==> src/rtl/vfpu_f2i_pkg.sv <==
// Shared FP32 constants, the result flag struct and the operand class enum.
// Imported by the float-to-int converter and its handshake interface.
package hwpe_ctrl_vfpu_package;
  localparam int FP32_EXP_W = 8;
  localparam int FP32_MAN_W = 23;
  localparam int FP32_BIAS  = 127;

  typedef struct packed {
    logic invalid;
    logic inexact;
  } vfpu_f2i_flags_t;

  typedef enum logic [2:0] {ZERO, SUBNORM, NORMAL, INF, NAN} fp_class_t;
endpackage

==> src/rtl/vfpu_f2i_if.sv <==
// Operand and result valid/ready channels of the float-to-int converter.
// master drives operands and consumes results; slave is the converter.
interface vfpu_f2i_if #(parameter int INT_WIDTH = 32);
  import hwpe_ctrl_vfpu_package::*;

  logic [31:0]          in_data_i;
  logic                 in_signed_i;
  logic                 in_valid_i;
  logic                 in_ready_o;
  logic [INT_WIDTH-1:0] out_data_o;
  vfpu_f2i_flags_t      out_flags_o;
  logic                 out_valid_o;
  logic                 out_ready_i;

  modport master (
    output in_data_i, in_signed_i, in_valid_i, out_ready_i,
    input  in_ready_o, out_data_o, out_flags_o, out_valid_o
  );

  modport slave (
    input  in_data_i, in_signed_i, in_valid_i, out_ready_i,
    output in_ready_o, out_data_o, out_flags_o, out_valid_o
  );
endinterface

==> src/rtl/vfpu_rshift.sv <==
// Combinational barrel right-shifter returning the integer part plus the
// guard, round and sticky bits of everything shifted out.
module vfpu_rshift #(
  parameter int W  = 24,
  parameter int AW = 8
) (
  input  logic [W-1:0]  data,
  input  logic [AW-1:0] amt,
  output logic [W-1:0]  q,
  output logic          guard,
  output logic          round,
  output logic          sticky
);
  localparam int XW = 2 * W + 2;

  logic [AW-1:0] amt_c;
  logic [XW-1:0] ext;
  logic [XW-1:0] shifted;

  // Past W+2 every bit already lands below the round position, so clamping
  // keeps the whole operand inside the sticky window.
  assign amt_c   = (amt > AW'(W + 2)) ? AW'(W + 2) : amt;
  assign ext     = {data, {(W + 2){1'b0}}};
  assign shifted = ext >> amt_c;

  assign q      = shifted[XW-1:W+2];
  assign guard  = shifted[W+1];
  assign round  = shifted[W];
  assign sticky = |shifted[W-1:0];
endmodule

==> src/rtl/vfpu_f2i.sv <==
// FP32 to INT_WIDTH integer, 2 stages, 1/cycle; stalls hold both stages in place.
// VFPU_F2I_RNE_EN selects round-to-nearest-even, otherwise round toward zero.
module vfpu_f2i
  import hwpe_ctrl_vfpu_package::*;
#(
  parameter int INT_WIDTH = 32
) (
  input logic        clk_i,
  input logic        rst_ni,
  vfpu_f2i_if.slave  bus
);
  localparam logic [33:0] LIM_S = 34'(1) << (INT_WIDTH - 1);
  localparam logic [33:0] LIM_U = (34'(1) << INT_WIDTH) - 34'd1;
  localparam logic [INT_WIDTH-1:0] MAX_POS = {1'b0, {(INT_WIDTH-1){1'b1}}};
  localparam logic [INT_WIDTH-1:0] MIN_NEG = {1'b1, {(INT_WIDTH-1){1'b0}}};
  localparam logic [INT_WIDTH-1:0] ONES    = {INT_WIDTH{1'b1}};

  logic [FP32_EXP_W-1:0] in_exp;
  logic [FP32_MAN_W-1:0] in_man;
  fp_class_t             in_cls;

  logic                  s1_valid, s1_sign, s1_signed;
  fp_class_t             s1_cls;
  logic signed [9:0]     s1_shift;
  logic [FP32_MAN_W:0]   s1_mant;

  logic                  out_valid;
  logic [INT_WIDTH-1:0]  out_data;
  vfpu_f2i_flags_t       out_flags;
  logic                  s2_ready, in_ready;

  assign s2_ready = ~out_valid | bus.out_ready_i;
  assign in_ready = ~s1_valid | s2_ready;

  assign bus.in_ready_o  = in_ready;
  assign bus.out_valid_o = out_valid;
  assign bus.out_data_o  = out_data;
  assign bus.out_flags_o = out_flags;

  assign in_exp = bus.in_data_i[FP32_MAN_W +: FP32_EXP_W];
  assign in_man = bus.in_data_i[FP32_MAN_W-1:0];

  always_comb begin
    in_cls = NORMAL;
    if (in_exp == '0)      in_cls = (in_man == '0) ? ZERO : SUBNORM;
    else if (&in_exp)      in_cls = (in_man == '0) ? INF : NAN;
  end

  always_ff @(posedge clk_i or negedge rst_ni) begin
    if (!rst_ni) begin
      s1_valid  <= 1'b0;
      s1_sign   <= 1'b0;
      s1_signed <= 1'b0;
      s1_cls    <= ZERO;
      s1_shift  <= '0;
      s1_mant   <= '0;
    end else begin
      if (in_ready) s1_valid <= bus.in_valid_i;
      if (bus.in_valid_i && in_ready) begin
        s1_sign   <= bus.in_data_i[31];
        s1_signed <= bus.in_signed_i;
        s1_cls    <= in_cls;
        s1_shift  <= $signed({2'b00, in_exp}) - 10'(FP32_BIAS);
        s1_mant   <= {in_exp != '0, in_man};
      end
    end
  end

  // Stage 2: integer part is mant * 2^(shift - 23); left shifts are exact.
  logic                 big, left, inc;
  logic [7:0]           ramt;
  logic [3:0]           lamt;
  logic [FP32_MAN_W:0]  rq;
  logic                 guard, round, sticky;
  logic [33:0]          mag;
  logic [INT_WIDTH-1:0] mag_w;

  assign big  = s1_shift > $signed(10'(INT_WIDTH));
  assign left = s1_shift > $signed(10'(FP32_MAN_W));
  assign ramt = left ? 8'd0 : 8'($signed(10'(FP32_MAN_W)) - s1_shift);
  assign lamt = 4'(s1_shift - $signed(10'(FP32_MAN_W)));

  vfpu_rshift #(.W(FP32_MAN_W + 1), .AW(8)) u_rshift (
    .data   (s1_mant),
    .amt    (ramt),
    .q      (rq),
    .guard  (guard),
    .round  (round),
    .sticky (sticky)
  );

`ifdef VFPU_F2I_RNE_EN
  assign inc = guard & (round | sticky | rq[0]);
`else
  assign inc = 1'b0;
`endif

  assign mag   = left ? (34'(s1_mant) << lamt) : (34'(rq) + 34'(inc));
  assign mag_w = mag[INT_WIDTH-1:0];

  logic                 ovf;
  logic [INT_WIDTH-1:0] sat, res_d;
  vfpu_f2i_flags_t      flg_d;

  always_comb begin
    res_d = '0;
    flg_d = '0;
    sat   = s1_signed ? (s1_sign ? MIN_NEG : MAX_POS) : (s1_sign ? '0 : ONES);
    // Range is judged on the rounded magnitude so a round-up past the limit saturates.
    if (s1_signed) ovf = big | (mag > (s1_sign ? LIM_S : LIM_S - 34'd1));
    else           ovf = s1_sign ? (big | (mag != '0)) : (big | (mag > LIM_U));
    unique case (s1_cls)
      ZERO:    ;
      SUBNORM: flg_d.inexact = 1'b1;
      NAN: begin
        res_d         = s1_signed ? MAX_POS : ONES;
        flg_d.invalid = 1'b1;
      end
      INF: begin
        res_d         = sat;
        flg_d.invalid = 1'b1;
      end
      default: begin
        if (ovf) begin
          res_d         = sat;
          flg_d.invalid = 1'b1;
        end else begin
          res_d         = s1_sign ? -mag_w : mag_w;
          flg_d.inexact = ~left & (guard | round | sticky);
        end
      end
    endcase
  end

  always_ff @(posedge clk_i or negedge rst_ni) begin
    if (!rst_ni) begin
      out_valid <= 1'b0;
      out_data  <= '0;
      out_flags <= '0;
    end else if (s2_ready) begin
      out_valid <= s1_valid;
      if (s1_valid) begin
        out_data  <= res_d;
        out_flags <= flg_d;
      end
    end
  end
endmodule
==> src/flat_wrapper.sv <==
// flat-port wrapper written by rule: the top's interface ports become plain ports
module vfpu_f2i_flat import hwpe_ctrl_vfpu_package::*;
#(
  parameter int INT_WIDTH = 32
)
  (clk_i, rst_ni, bus_in_data_i, bus_in_signed_i, bus_in_valid_i, bus_out_ready_i, bus_in_ready_o, bus_out_data_o, bus_out_flags_o, bus_out_valid_o);
  vfpu_f2i_if #(.INT_WIDTH(INT_WIDTH)) bus_i ();
  input logic clk_i;
  input logic rst_ni;
  input wire logic [$bits(bus_i.in_data_i)-1:0] bus_in_data_i;
  input wire logic [$bits(bus_i.in_signed_i)-1:0] bus_in_signed_i;
  input wire logic [$bits(bus_i.in_valid_i)-1:0] bus_in_valid_i;
  input wire logic [$bits(bus_i.out_ready_i)-1:0] bus_out_ready_i;
  output wire logic [$bits(bus_i.in_ready_o)-1:0] bus_in_ready_o;
  output wire logic [$bits(bus_i.out_data_o)-1:0] bus_out_data_o;
  output wire logic [$bits(bus_i.out_flags_o)-1:0] bus_out_flags_o;
  output wire logic [$bits(bus_i.out_valid_o)-1:0] bus_out_valid_o;
  assign bus_i.in_data_i = bus_in_data_i;
  assign bus_i.in_signed_i = bus_in_signed_i;
  assign bus_i.in_valid_i = bus_in_valid_i;
  assign bus_i.out_ready_i = bus_out_ready_i;
  assign bus_in_ready_o = bus_i.in_ready_o;
  assign bus_out_data_o = bus_i.out_data_o;
  assign bus_out_flags_o = bus_i.out_flags_o;
  assign bus_out_valid_o = bus_i.out_valid_o;
  vfpu_f2i #(.INT_WIDTH(INT_WIDTH)) u_core (.clk_i(clk_i), .rst_ni(rst_ni), .bus(bus_i));
endmodule
==> config.mk <==
export PLATFORM = ihp-sg13g2
export DESIGN_NAME = vfpu_f2i_flat
export DESIGN_NICKNAME = d
export VERILOG_FILES = /design/src/rtl/vfpu_f2i_pkg.sv /design/src/rtl/vfpu_f2i_if.sv /design/src/rtl/vfpu_rshift.sv /design/src/rtl/vfpu_f2i.sv /design/src/flat_wrapper.sv
export SDC_FILE = /design/constraint.sdc
export NUM_CORES = 1
export LEC_CHECK = 0
export ABC_CLOCK_PERIOD_IN_PS = 4500
export BUFFER_PORTS_ARGS = -buffer_cell sg13g2_buf_2
export CORE_ASPECT_RATIO = 1.2
export CORE_MARGIN = 20
export CORE_UTILIZATION = 30
export DETAILED_ROUTE_END_ITERATION = 10
export GPL_TIMING_DRIVEN = 0
export PLACE_DENSITY_LB_ADDON = 0.25
export SYNTH_ARGS = -nofsm -noshare
export SYNTH_HDL_FRONTEND = slang
export SYNTH_HIERARCHICAL = 1
export SYNTH_SLANG_ARGS = --single-unit
==> constraint.sdc <==
create_clock -name clk_i -period 4.5 [get_ports clk_i]
set_input_delay 0.9 -clock clk_i [delete_from_list [all_inputs] [get_ports clk_i]]
set_output_delay 0.9 -clock clk_i [all_outputs]
set_load 0.1 [all_outputs]
# Word level (Yosys, flattened, before mapping)
# Index checks and enable logic that the tools add are counted.
[op_classes]
n_addsub = 4
n_lt_le_gt_ge = 5
eq_ne = 3
n_shift = 2
n_mux = 21
bitwise_logic = 11
n_reduce_logical = 12
[ops]
columns = ["cell", "count"]
rows = [
  ["$mux 32", 7],
  ["$pmux 32 s3", 1],
  ["$shr 50x8->50", 1],
  ["$gt 34x32->1 const B", 1],
  ["$gt 34x34->1", 1],
  ["$mux 34", 1],
  ["$reduce_bool 34->1", 1],
  ["$shl 24x4->34", 1],
  ["$neg 32->32", 1],
  ["$reduce_or 24->1", 1],
  ["$logic_not 23->1", 1],
  ["$mux 8", 2],
  ["$gt 9x6->1 const B", 1],
  ["$gt 9x7->1 const B", 1],
  ["$mux 3", 3],
  ["$sub 8x7->9 const B", 1],
  ["$gt 8x5->1 const B", 1],
  ["$logic_not 8->1", 1],
  ["$reduce_and 8->1", 1],
  ["$reduce_bool 8->1", 1],
  ["$sub 6x8->8 const A", 1],
  ["$or 1x1->1", 7],
  ["$mux 1", 5],
  ["$pmux 1 s2", 2],
  ["other kinds (11)", 14],
]
[totals]
register_bits = 74
inputBits = 37
elab_cells = 68

# Logic depth before layout (Yosys ltp)
# Gate-level depths: netlist (run 1).
[logic_depth]
depth_word = 12
depth_mapped = 35
depth_no_buf = 24

# Modules after synthesis
# The synthesis (run 1) kept the hierarchy.
[modules_own_cells]
columns = ["mod", "n_inst", "cells_per_inst", "area_per_inst_um2", "seq_area_each_um2"]
rows = [
  ["vfpu_f2i", 1, 794, 11527.1, 3625.2],
  ["vfpu_rshift", 1, 347, 3684.6, 0.0],
]

# Worst setup path before layout (run 1)
# OpenSTA, ideal clock, no wires.
[synth_timing]
kind = "register to register"
startpoint = "reg u_core.s1_shift[3]"
endpoint = "reg u_core.out_data[29], in the netlist u_core/bus.out_data_o[29]"
arrival_time_ns = 3.695
slack_ns = 0.667
path_stages_with_launch = 33
path_cell_list = "dfrbpq_1 > buf_4 > a21oi_1 > a21o_1 > buf_2 > buf_4 > buf_1 > buf_1 > and2_1 > buf_8 > and2_1 > buf_8 > nor3_2 > buf_8 > mux2_1 > mux2_1 > nand2_1 > o21ai_1 > o21ai_1 > o21ai_1 > and2_1 > nor4_1 > mux2_1 > and3_1 > buf_1 > nor2b_2 > nand3b_1 > o21ai_1 > buf_1 > and2_1 > buf_8 > a21oi_2 > a221oi_1"
[synth_via]
elab_chain_cells = 12
word_cells_on_any_way = 22
classes_between = "add/sub (3); order compare (5); shift (2); mux (8); bitwise (3); reduce/logical (1)"
[synth_rtl]
columns = ["item", "line", "rtl"]
rows = [
  ["start, declared", "vfpu_f2i.sv:24", "logic signed [9:0] s1_shift;"],
  ["start signal, assigned", "vfpu_f2i.sv:63", "s1_shift <= $signed({2'b00, in_exp}) - 10'(FP32_BIAS);"],
  ["$sub 6x8->8 or $gt 9x6->1 (tied branches)", "vfpu_f2i.sv:80, vfpu_f2i.sv:79", ""],
  ["$mux 8 (*)", "vfpu_f2i.sv:80", "assign ramt = left ? 8'd0 : 8'($signed(10'(FP32_MAN_W)) - s1_shift);"],
  ["via u_core.ramt[3]", "vfpu_f2i.sv:71", "logic [7:0] ramt;"],
  ["$gt 8x5->1", "vfpu_rshift.sv:22", "assign amt_c = (amt > AW'(W + 2)) ? AW'(W + 2) : amt;"],
  ["$mux 8 (*)", "vfpu_rshift.sv:22", ""],
  ["$shr 50x8->50 (*)", "vfpu_rshift.sv:24", "assign shifted = ext >> amt_c;"],
  ["via u_core.rq[4]", "vfpu_f2i.sv:73", "logic [FP32_MAN_W:0] rq;"],
  ["$mux 34 (*)", "vfpu_f2i.sv:98", "assign mag = left ? (34'(s1_mant) << lamt) : (34'(rq) + 34'(inc));"],
  ["$gt 34x32->1 or $reduce_bool 34->1 (tied branches)", "vfpu_f2i.sv:111", "else ovf = s1_sign ? (big | (mag != '0)) : (big | (mag > LIM_U));"],
  ["$or 1x1->1", "vfpu_f2i.sv:111", ""],
  ["$mux 1", "vfpu_f2i.sv:111", ""],
  ["$mux 1", "vfpu_f2i.sv:110", "if (s1_signed) ovf = big | (mag > (s1_sign ? LIM_S : LIM_S - 34'd1));"],
  ["$mux 32 (*)", "vfpu_f2i.sv:124", "if (ovf) begin"],
  ["$pmux 32 s3 (*)", "vfpu_f2i.sv:112", "unique case (s1_cls)"],
  ["end signal, assigned", "vfpu_f2i.sv:143", "out_data <= res_d;"],
  ["end, declared", "vfpu_f2i.sv:28", "logic [INT_WIDTH-1:0] out_data;"],
]
# The timed path passes the listed nets; every way through them passes the cells marked *.
# A chain may end at the register's enable or synchronous reset.

# Worst setup path in the final report (run 1)
[layout_timing]
startpoint = "reg u_core.s1_shift[3]"
endpoint = "reg u_core.out_data[14], in the netlist u_core/bus.out_data_o[14]"
# The elaborated chain is that of the path after synthesis.

==> summary.md, run 1 <==
| Metric | Value |
|---|---|
| Status | finished, violations left |
| Failing checks | max-fanout violations |
| Avg Inst Size Synth | 13.33 sq um |
| Slowest cell on the critical path | nand4_1 |
| Syn_nets | 1,178 |
| Synth cell types | 36 |
| Total track usage | under 10% |
| Count leader, synth | o21ai_1 |
| Final setup violation count | 0 |
| Vias post-DR | just under 10k |
| Max Clk Rate | 0.2341 GHz |
| Metal2 WL | 21.83 mm |
| Die height | 286.7 microns |
| DR top layer | Metal5 |
| Synthesized cell area | 15,210 sq um |
| Clk_skew | just under 0.008 ns |
| Initial detailed-routing violation count | 696 |
| Metal3 wire length | 21.22 mm |
| Hold Fails Final Rpt | 0 |
| Number of antenna violations at the first check in global routing | 0 |
| Core Util, Final | 37.18% |
| Starting Density | a little under a third |
| Nets | 1,443 |
| Max-fanout violation count | 1 |
| I/O pin total | 73 |
| Routed Antenna Nets | 0 |
| Leakage | 2.046 uW |
| Crit share post-route | 94.93% |
| Post-synthesis sequential area ratio | 23.83% |
| Critical path arrival | 4.43 ns |
| Core Region | 49,580 sq um |
| Total grt overflow | 0 |
| Pins Over Slew Limit | 0 |
| H-Tree Depth | 4 |
| Die area | a little over 70,000 sq um |
| Main synth FF type | dfrbpq_1 |
| Row count | 64 |
| Share of layout cells above drive strength 1 | 16.60% |
| Worst Path Max Fanout | 8 |
| Worst-Margin Slew | 0.4066 ns |
| Synthesis-stage register bit count | 74 |
| Vias/cell | 7.032 |
| CP Data Required Time | 4.66 ns |
| Mapped Cells | 1,141 |
| Vias in the first global route | about 9.8k |
| Drt wl/cell | 33.44 microns |
| Antenna diode count | 0 |
| Worst slack, placed | -1.781 ns |
| Tightest Hold Check Type | reg -> reg |
| CTS root buffer | buf_8 |
| Total power | 4843 uW |
| Hold WS | 0.2906 ns |
| VDD IR-drop max | 5163 uV |
| Total CTS buffers | 17 |
| Routability-driven placement congestion ratio | 0.5278 |
| Tmin final | 4.272 ns |
| Placed cells | approximately 1.3k |
| CTS tree | done |
| Cell Pwr Density | 262.7 nW/um^2 |
| Largest net degree at the start of global routing | 17 |
| Yosys top cell by area | dfrbpq_1 |
| TritonRoute pass-1 iters | 5 |
| Max clock buf depth | 2 |
| Tap cells | 0 |
| Sink Count | 74 |
| Slew HR | 83.78% |
| CP Capture Type | flop |
| Worst-path clk slew | 0.03 ns |
| Residual DRC count | 0 |
| Setup ws final | 0.2281 ns |
| WS Path Type | reg -> reg |
| Metal4 WL post-DR | 4.060 mm |
| Top cell type's share of synthesized area | 23.83% |
| Yosys Warn Count | 5 |
| Type of origin of the critical path | flop |
| CP peak stage delay | 0.24 ns |
| Final wirelength | about 47 mm |
| IO Port Bufs | 72 |
| Max cap viols | 0 |
| Area Overhead vs Synth | 21.18% |
| Dpl hpwl | approximately 38 mm |
| First-pass GRT wire length | 69.77 mm |
| Most common cell on crit path | buf_8 |
| Worst-skew pair later-pin latency | 0.30 ns |
| Commonest cells in the netlist | o21ai_1, nor2_1, nand2_1 |
| Die width | 245.6 microns |
| Non-Filler Instances | 1,410 |
| Synth area leaders | dfrbpq_1, mux2_1, mux4_1 |
what timing repair did:
action | in CTS | in global routing
resized for setup | 64 | 51
endpoints found under the setup margin | 34 | 34
gates cloned | 0 | 0
setup buffers | 45 | 25
hold buffers | 0 | 0
pin swaps | 26 | 24
registers in the layout, indices dropped and copies added (netlist names):
| name | count |
|---|---|
| u_core/s1_sign | 1 |
| u_core/s1_valid | 1 |
| u_core/bus.out_flags_o | 2 |
| u_core/s1_shift | 9 |
| u_core/bus.out_valid_o | 1 |
| u_core/s1_signed | 1 |
| u_core/s1_cls | 3 |
| u_core/bus.out_data_o | 32 |
| u_core/s1_mant | 24 |
area by class of cell:
type | count | area (sq um)
Inverter | 64 | 348.4
Clock buffer | 17 | 749.3
Multi-Input combinational cell | 891 | 10230
Clock inverter | 6 | 32.66
Fill cell | 3268 | 31150
Sequential cell | 74 | 3629
Buffer | 108 | 1159
Timing Repair Buffer | 250 | 2288
cells in the final DEF (no fill, tap or decap), drive strengths merged, types with 18 or more instances in the layout:
cell type and instances:
mux2 92, nand2b 38, a21o 18, and2 38
nor3 41, o21ai 104, nor2 103, inv 70
nand3 48, a21oi 81, buf 375, a22oi 54
a221oi 33, dfrbpq 74, nor2b 19, nand2 100
mux4 28, nand4 18
metal layers:
| layer | GRT usage (%) | vias up |
|---|---|---|
| Metal4 | 0.8294 | 12 |
| Metal5 | 0 | - |
| Metal3 | 13.96 | 491 |
| Metal2 | 20.89 | 4716 |
| Metal1 | - | 4696 |
worst max-delay path, delay by kind of cell, from the launching register on:
family	cells	cell delay, ns
buffers and inverters	17	1.53
AND/OR/NAND/NOR	11	1.47
flip-flops	1	0.19
XOR/XNOR	1	0.10
multiplexers	1	0.15
AO/OA/AOI/OAI	5	0.69
path summary, 6_finish.rpt:
path	from	to	slack [ns]	cells after the start
max	u_core/s1_shift[3]	u_core/bus.out_data_o[14]	0.23	35
min	u_core/bus.out_flags_o[1]	u_core/bus.out_flags_o[1]	0.29	2
max reg2reg	u_core/s1_shift[3]	u_core/bus.out_data_o[14]	0.23	35
min reg2reg	u_core/bus.out_flags_o[1]	u_core/bus.out_flags_o[1]	0.29	2
max in group asynchronous	rst_ni	u_core/bus.out_data_o[12]	2.96	4
min in group asynchronous	rst_ni	u_core/s1_mant[1]	1.10	3
cell families (layout without fill, tap and decap cells):
family                    count (synthesis)  count (layout)  share of synthesized area (%)
and+or+nand+nor                         456             456                          26.48
AOI/OAI and AO/OA                       290             290                          19.61
buffers and inverters                   176             445                          9.709
muxes                                   120             120                          17.99
DFF                                      74              74                          23.83
xor gates and xnor gates                 25              25                          2.386
power by group:
part	total [uW]	internal, uW	switching [uW]
Clock	772	536	234
Sequential	1150	1080	69.6
Combinational	2920	1130	1790
Total	4840	2750	2100
stage by stage:
stage	TNS, ns	cell area (sq um)
after floorplan	0	15210
after global placement	-5.801	15870
after detailed placement	-55.77	16670
after CTS	0	18020
after global routing	-0.03065	18440
final	0	18440
Note: power is estimated with default switching activity, not from simulation.
==> run 2: changes to the inputs <==
--- a/config.mk
+++ b/config.mk
@@ -5,6 +5,7 @@
 export SDC_FILE = /design/constraint.sdc
 export NUM_CORES = 1
 export LEC_CHECK = 0
+export ABC_AREA = 1
 export ABC_CLOCK_PERIOD_IN_PS = 4500
 export BUFFER_PORTS_ARGS = -buffer_cell sg13g2_buf_2
 export CORE_ASPECT_RATIO = 1.2
==> run 2 against run 1 <==
Area after synthesis is 7.8% lower. Critical path type unchanged. Count of clock-buffer cells in the layout unchanged. Global-route usage fell by 1.4 points. Critical path depth increased by 5. Register-to-register slack gained 0.15 ns. Worst hold slack better by 0.011 ns. Flip-flop and latch count did not move. The flow still finishes with violations (max-fanout violations). Via count down 12%. Non-clock buffer count shrank 128. First-iteration DRC count fell by 40%. Clock skew increased by 0.00077 ns.
==> summary.md, run 2 <==
| Metric | Value |
|---|---|
| Worst Setup SP | u_core/s1_shift[1] |
| Sink Count | 74 (unchanged) |
| Critical path arrival | 4.29 ns (-0.14 ns) |
| Tightest Hold Check Type | reg -> reg |
| Post-synthesis sequential area ratio | 25.83% (+2.0 points) |
| Core Util, Final | 35.55% (-1.6 points) |
| Clk_skew | 0.008599 ns (+0.0007734 ns) |
| CTS tree | done |
| Die height | 276.9 microns (-3.4%) |
| WS Path Type | reg -> reg |
| Vias post-DR | 8,751 (-12%) |
| Total track usage | 7.339% (-1.4 points) |
| Commonest non-fill, non-tap cells in the layout | nand2_1, nand3_1, nor2_1 |
| TritonRoute pass-1 iters | 5 (unchanged) |
| Vias in the first global route | 8,749 (-10%) |
| Share of layout cells above drive strength 1 | 16.62% (+0.025 points) |
| VDD IR-drop max | 6399 uV (+24%) |
| Top cell type's share of synthesized area | 25.83% (+2.0 points) |
| Initial detailed-routing violation count | 421 (-40%) |
| Max-fanout violation count | 1 (unchanged) |
| RSZ-0062 raised after global routing | no |
| Antenna diode count | 0 (unchanged) |
| Final setup violation count | 0 (unchanged) |
| Worst-Margin Slew | 0.3451 ns (-0.06147 ns) |
| Max clock buf depth | 2 (unchanged) |
| Synth area leaders | dfrbpq_1, nand2_1, nand3_1 |
| Synthesis-stage register bit count | 74 (unchanged) |
| H-Tree Depth | 4 (unchanged) |
| Yosys Warn Count | 5 (unchanged) |
| Max reg flops | 32 (unchanged) |
| Failing checks | max-fanout violations |
| Max Clk Rate | 0.2427 GHz (+3.7%) |
| Core Region | 45,380 sq um (-8.5%) |
| Type of origin of the critical path | flop |
| CTS root buffer | buf_8 |
| Most common cell on crit path | nand2_2 |
| Nets | 1,495 (+3.6%) |
| Main synth FF type | dfrbpq_1 |
| Slowest cell on the critical path | dfrbpq_1 |
| Total power | 4597 uW (-5.1%) |
| CP Capture Type | flop |
| Synth cell types | 33 (-8.3%) |
| Commonest non-fill, non-tap cell in the layout | nand2_1 |
| Leakage | 1.878 uW (-8.2%) |
| Yosys top cell by area | dfrbpq_1 |
| Reg-to-reg critical path startpoint | u_core/s1_shift[1] |
| Routed Antenna Nets | 0 (unchanged) |
| Hold WS | 0.3019 ns (+0.01127 ns) |
| Tap cells | 0 (unchanged) |
| Tmin final | 4.120 ns (-0.1519 ns) |
| Slew HR | 86.24% (+2.5 points) |
| Largest net degree at the start of global routing | 17 (unchanged) |
| Crit share post-route | 91.56% (-3.4 points) |
| Syn_nets | 1,317 (+12%) |
| FF-to-FF path depth | 40 (+14%) |
| Dpl hpwl | 31.83 mm (-17%) |
| Pins Over Slew Limit | 0 (unchanged) |
| Hold Fails Final Rpt | 0 (unchanged) |
| First-pass GRT wire length | 55.84 mm (-20%) |
| R2r setup slk | 0.38 ns (+0.15 ns) |
| Residual DRC count | 0 (unchanged) |
| Synthesized cell area | 14,030 sq um (-7.8%) |
| CP peak stage delay | 0.21 ns (-0.03 ns) |
| I/O pin total | 73 (unchanged) |
| Avg Inst Size Synth | 10.96 sq um (-18%) |
| Reg2Reg Capture Point | u_core/bus.out_data_o[6] |
| Mapped Cells | 1,280 (+12%) |
| Area Overhead vs Synth | 14.96% |
| Die area | 65,750 sq um (-6.6%) |
| Worst-path clk slew | 0.03 ns (about the same) |
| Routability-driven placement congestion ratio | 0.5026 (-4.8%) |
| Status | finished, violations left |
| Vias/cell | 5.986 (-15%) |
| Drt wl/cell | 25.39 microns (-24%) |
| Starting Density | 30.92% (+0.24 points) |
| Count leader, synth | nand2_1 |
| Max cap viols | 0 (unchanged) |
| Total CTS buffers | 17 (unchanged) |
| Cell Pwr Density | 284.9 nW/um^2 (+8.5%) |
| Crit path capture | u_core/bus.out_data_o[6] |
| Row count | 61 (-4.7%) |
| Worst-skew pair later-pin latency | 0.30 ns (about the same) |
| Total grt overflow | 0 (unchanged) |
| Commonest cells in the netlist | nand2_1, nand3_1, nor2_1 |
| CP Data Required Time | 4.67 ns (about the same) |
| IO Port Bufs | 72 (unchanged) |
| Worst Path Max Fanout | 8 (unchanged) |
| Final wirelength | 37.13 mm (-21%) |
| Die width | 237.4 microns (-3.3%) |
| Number of antenna violations at the first check in global routing | 0 (unchanged) |
| Cts-stage hold buffer count | 0 (unchanged) |
[run 2: cell types whose count changed after synthesis, sizes merged, moves of 47 or more]
cell	change
nand2	+285
nor2	+53
mux2	-90
inv	+62
nand3	+115
a22oi	-47
[run 2: final cells by class]
cell class | instances | area (sq um)
Fill cell | 3159 | 29250
Multi-Input combinational cell | 1009 | 8911
Sequential cell | 74 | 3625
Timing Repair Buffer | 159 | 1308
Buffer | 71 | 811.0
Clock buffer | 17 | 749.3
Inverter | 126 | 694.9
Clock inverter | 6 | 32.66
[run 2: cells by family after synthesis]
group,synth area share [%]
flops,25.83
compound gates,12.61
mux,0.2586
xor+xnor,3.414
simple gates,47.16
buf+inv,10.73
[run 2: timing repair]
item | in CTS | in global routing
pin swaps | 0 | 4
setup endpoints to repair | 24 | 33
endpoints found under the hold margin | 0 | 0
setup buffers | 0 | 10
resized for setup | 4 | 8
[run 2: worst min path at each step]
| stage | startpoint | end | slack [ns] | depth (start not counted) |
|---|---|---|---|---|
| 6_report | u_core/bus.out_flags_o[1] | u_core/bus.out_flags_o[1] | 0.30 | 2 |
| 5_1_grt | u_core/bus.out_flags_o[1] | u_core/bus.out_flags_o[1] | 0.31 | 2 |
| 4_1_cts | u_core/bus.out_flags_o[1] | u_core/bus.out_flags_o[1] | 0.31 | 2 |
| 3_5_place_dp | u_core/bus.out_flags_o[1] | u_core/bus.out_flags_o[1] | 0.30 | 2 |
| 3_3_place_gp | u_core/s1_mant[18] | u_core/s1_mant[18] | 0.30 | 2 |
| 2_1_floorplan | u_core/s1_mant[16] | u_core/s1_mant[16] | 0.28 | 2 |
[run 2: per-stage QoR]
step / setup WS [ns] / area (sq um) / setup TNS [ns] / cells
floorplan: 1.323 / 14030 / 0 / 1280
global placement: 0.3457 / 14690 / 0 / 1352
detailed placement: -0.1516 / 15240 / -2.764 / 1429
CTS: 0.05357 / 16040 / 0 / 1452
global route: 0.008039 / 16130 / 0 / 1462
finish: 0.3800 / 16130 / 0 / 1462
[run 2: critical path, delay by kind of cell (launching register included)]
| kind | cells | cell delay, ns |
|---|---|---|
| flip-flops | 1 | 0.21 |
| AND/OR/NAND/NOR | 25 | 2.05 |
| buffers and inverters | 11 | 1.31 |
| AO/OA/AOI/OAI | 4 | 0.41 |
[run 2: report_power, final]
group	total, uW	internal, uW	switching, uW
logic	2620	817	1800
registers	1210	1130	76.9
clock network	766	536	228
total	4600	2490	2110
[run 2: layer usage]
metal   vias to the layer above  global-route usage [%]  wire length [microns]
Metal1                     4531                       -                      -
Metal2                     4006                   17.47                  18560
Metal3                      209                   12.24                  17010
Metal4                        5                  0.1044                   1500
Metal5                        -                       0                     51
==> run 3: changes to the inputs <==
--- a/config.mk
+++ b/config.mk
@@ -14,6 +14,7 @@
 export DETAILED_ROUTE_END_ITERATION = 10
 export GPL_TIMING_DRIVEN = 0
 export PLACE_DENSITY_LB_ADDON = 0.25
+export REMOVE_ABC_BUFFERS = 1
 export SYNTH_ARGS = -nofsm -noshare
 export SYNTH_HDL_FRONTEND = slang
 export SYNTH_HIERARCHICAL = 1
==> run 3 against run 2 <==
The flow still finishes with violations (max-fanout violations). Combinational power fell by 5%. Global-route usage is 0.37 points lower. Register-to-register slack better by 0.04 ns. Sequential power about the same. Die area did not move. Maximum frequency grew 1.1%. Worst setup slack better by 0.044 ns. Worst hold slack gained 0.0011 ns. Critical path type unchanged. Critical endpoint is now u_core/bus.out_data_o[8]. Largest cell class unchanged. Highest routed layer is now Metal4.
==> summary.md, run 3 (synthesis gave the netlist of run 2 again) <==
| Metric | Value |
|---|---|
| CP Data Required Time | 4.69 ns (+0.02 ns) |
| Worst Setup SP | u_core/s1_shift[0] |
| First-pass GRT wire length | 53.54 mm (-4.1%) |
| Routed Antenna Nets | 0 (unchanged) |
| Max reg flops | 32 (unchanged) |
| Commonest non-fill, non-tap cell in the layout | nand2_1 |
| Row count | 61 (unchanged) |
| Cell Pwr Density | 285.4 nW/um^2 (+0.17%) |
| Area Overhead vs Synth | 12.05% |
| CP Capture Type | flop |
| Vias in the first global route | 8,556 (-2.2%) |
| Final wirelength | 34.52 mm (-7.0%) |
| Number of antenna violations at the first check in global routing | 0 (unchanged) |
| Reg2Reg Capture Point | u_core/bus.out_data_o[8] |
| Vias post-DR | 8,601 (-1.7%) |
| Max cap viols | 0 (unchanged) |
| Non-Filler Instances | 1,441 (-1.4%) |
| Total power | 4488 uW (-2.4%) |
| Total CTS buffers | 17 (unchanged) |
| Reg-to-reg critical path startpoint | u_core/s1_shift[0] |
| Worst slack, placed | -0.7552 ns (-0.6036 ns) |
| Total grt overflow | 0 (unchanged) |
| Largest net degree at the start of global routing | 17 (unchanged) |
| Max Clk Rate | 0.2454 GHz (+1.1%) |
| Leakage | 1.898 uW (+1.1%) |
| Vias/cell | 5.969 (-0.28%) |
| Worst Path Max Fanout | 8 (unchanged) |
| CP peak stage delay | 0.23 ns (+0.02 ns) |
| Initial detailed-routing violation count | 457 (+8.6%) |
| Slew HR | 83.93% (-2.3 points) |
| R2r setup slk | 0.42 ns (+0.04 ns) |
| Commonest non-fill, non-tap cells in the layout | nand2_1, nand3_1, nor2_1 |
| Residual DRC count | 0 (unchanged) |
| RSZ-0062 raised after global routing | no |
| Status | finished, violations left |
| Critical path arrival | 4.26 ns (-0.03 ns) |
| Final setup violation count | 0 (unchanged) |
| Clk_skew | 0.01719 ns (+0.008595 ns) |
| Setup ws final | 0.4245 ns (+0.04446 ns) |
| Placed cells | 1,412 (-1.2%) |
| Max-fanout violation count | 1 (unchanged) |
| Worst-skew pair later-pin latency | 0.31 ns (about the same) |
| Tap cells | 0 (unchanged) |
| Die width | 237.4 microns (unchanged) |
| H-Tree Depth | 4 (unchanged) |
| Cts-stage hold buffer count | 0 (unchanged) |
| Sink Count | 74 (unchanged) |
| VDD IR-drop max | 8643 uV (+35%) |
| CTS tree | done |
| Core Region | 45,380 sq um (unchanged) |
| Crit path capture | u_core/bus.out_data_o[8] |
| Pins Over Slew Limit | 0 (unchanged) |
| WS Path Type | reg -> reg |
| Area of the multi-input gates | 8918 sq um (about the same) |
| I/O pin total | 73 (unchanged) |
| Starting Density | 30.92% (unchanged) |
| Worst-path clk slew | 0.03 ns (about the same) |
| Drt wl/cell | 23.96 microns (-5.7%) |
| Die height | 276.9 microns (unchanged) |
| FF-to-FF path depth | 38 (-5.0%) |
| Type of origin of the critical path | flop |
| Share of layout cells above drive strength 1 | 15.34% (-1.3 points) |
| Failing checks | max-fanout violations |
| Slowest cell on the critical path | dfrbpq_2 |
| Total track usage | 6.965% (-0.37 points) |
| Dpl hpwl | 29.26 mm (-8.1%) |
| Routability-driven placement congestion ratio | 0.4954 (-1.4%) |
| Die area | 65,750 sq um (unchanged) |
| Max clock buf depth | 2 (unchanged) |
| Worst-Margin Slew | 0.4029 ns (+0.05781 ns) |
| Fill cells | 3,167 (+0.25%) |
| Nets | 1,474 (-1.4%) |
| TritonRoute pass-1 iters | 4 (-1) |
| Crit share post-route | 90.57% (-0.99 points) |
| Most common cell on crit path | nand2_2 |
| Register area | 3627 sq um (about the same) |
| Antenna diode count | 0 (unchanged) |
| Tightest Hold Check Type | reg -> reg |
| Tmin final | 4.076 ns (-0.04446 ns) |
| CTS root buffer | buf_8 |
| Hold Fails Final Rpt | 0 (unchanged) |
| Hold WS | 0.3030 ns (+0.001100 ns) |
| IO Port Bufs | 72 (unchanged) |
-- run 3: cell count changes in the layout (fill, tap and decap cells not counted), sizes merged --
| cell | before | now |
|---|---|---|
| buf | 247 | 226 |
-- run 3: area by class of cell --
type / count / share of cell area (%)
clock inverter: 6 / 0.2077
clock buffer: 17 / 4.766
multi-input combinational: 1009 / 56.72
inverter: 126 / 4.443
timing repair buffer: 209 / 10.80
sequential: 74 / 23.07
-- run 3: stage by stage --
step | area, sq um | TNS [ns] | util, %
final | 15720 | 0 | 34.65
after floorplan | 13220 | -6.284 | -
after detailed placement | 14830 | -17.42 | 32.67
after CTS | 15650 | 0 | 34.49
after global placement | 13870 | -54.48 | 30.58
after global routing | 15720 | 0 | 34.65
-- run 3: worst max-delay path: cells and delay by family, from the launching register on --
kind | cells | cell delay, ns
simple gates | 23 | 2.02
buf+inv | 11 | 1.35
flops | 1 | 0.23
compound gates | 4 | 0.36
-- run 3: what timing repair did --
action / in CTS / in global routing
gates cloned: 0 / 0
resized for setup: 14 / 15
setup endpoints to repair: 33 / 33
pin swaps: 3 / 3
setup buffers: 3 / 7
-- run 3: how the worst min path moves through the flow --
| stage | start | to | slack (ns) | cells past startpoint |
|---|---|---|---|---|
| after floorplan | u_core/s1_mant[16] | u_core/s1_mant[16] | 0.28 | 2 |
| after global placement | u_core/bus.out_flags_o[1] | u_core/bus.out_flags_o[1] | 0.29 | 2 |
| after detailed placement | u_core/bus.out_flags_o[1] | u_core/bus.out_flags_o[1] | 0.30 | 2 |
| after CTS | u_core/bus.out_flags_o[1] | u_core/bus.out_flags_o[1] | 0.31 | 2 |
| after global routing | u_core/s1_cls[2] | u_core/s1_cls[2] | 0.33 | 2 |
| final | u_core/bus.out_flags_o[1] | u_core/bus.out_flags_o[1] | 0.30 | 2 |
-- run 3: power by group --
part           internal, uW  switching (uW)  total (uW)
combinational           755            1750        2500
sequential             1130            78.4        1210
clock                   536             232         770
total                  2430            2060        4490
-- run 3: layer usage --
| metal | global-route usage [%] | up-vias | wire (microns) |
|---|---|---|---|
| Metal1 | - | 4487 | - |
| Metal2 | 16.62 | 3902 | 17130 |
| Metal3 | 11.67 | 212 | 16000 |
| Metal4 | 0 | 0 | 1385 |
| Metal5 | 0 | - | 0 |
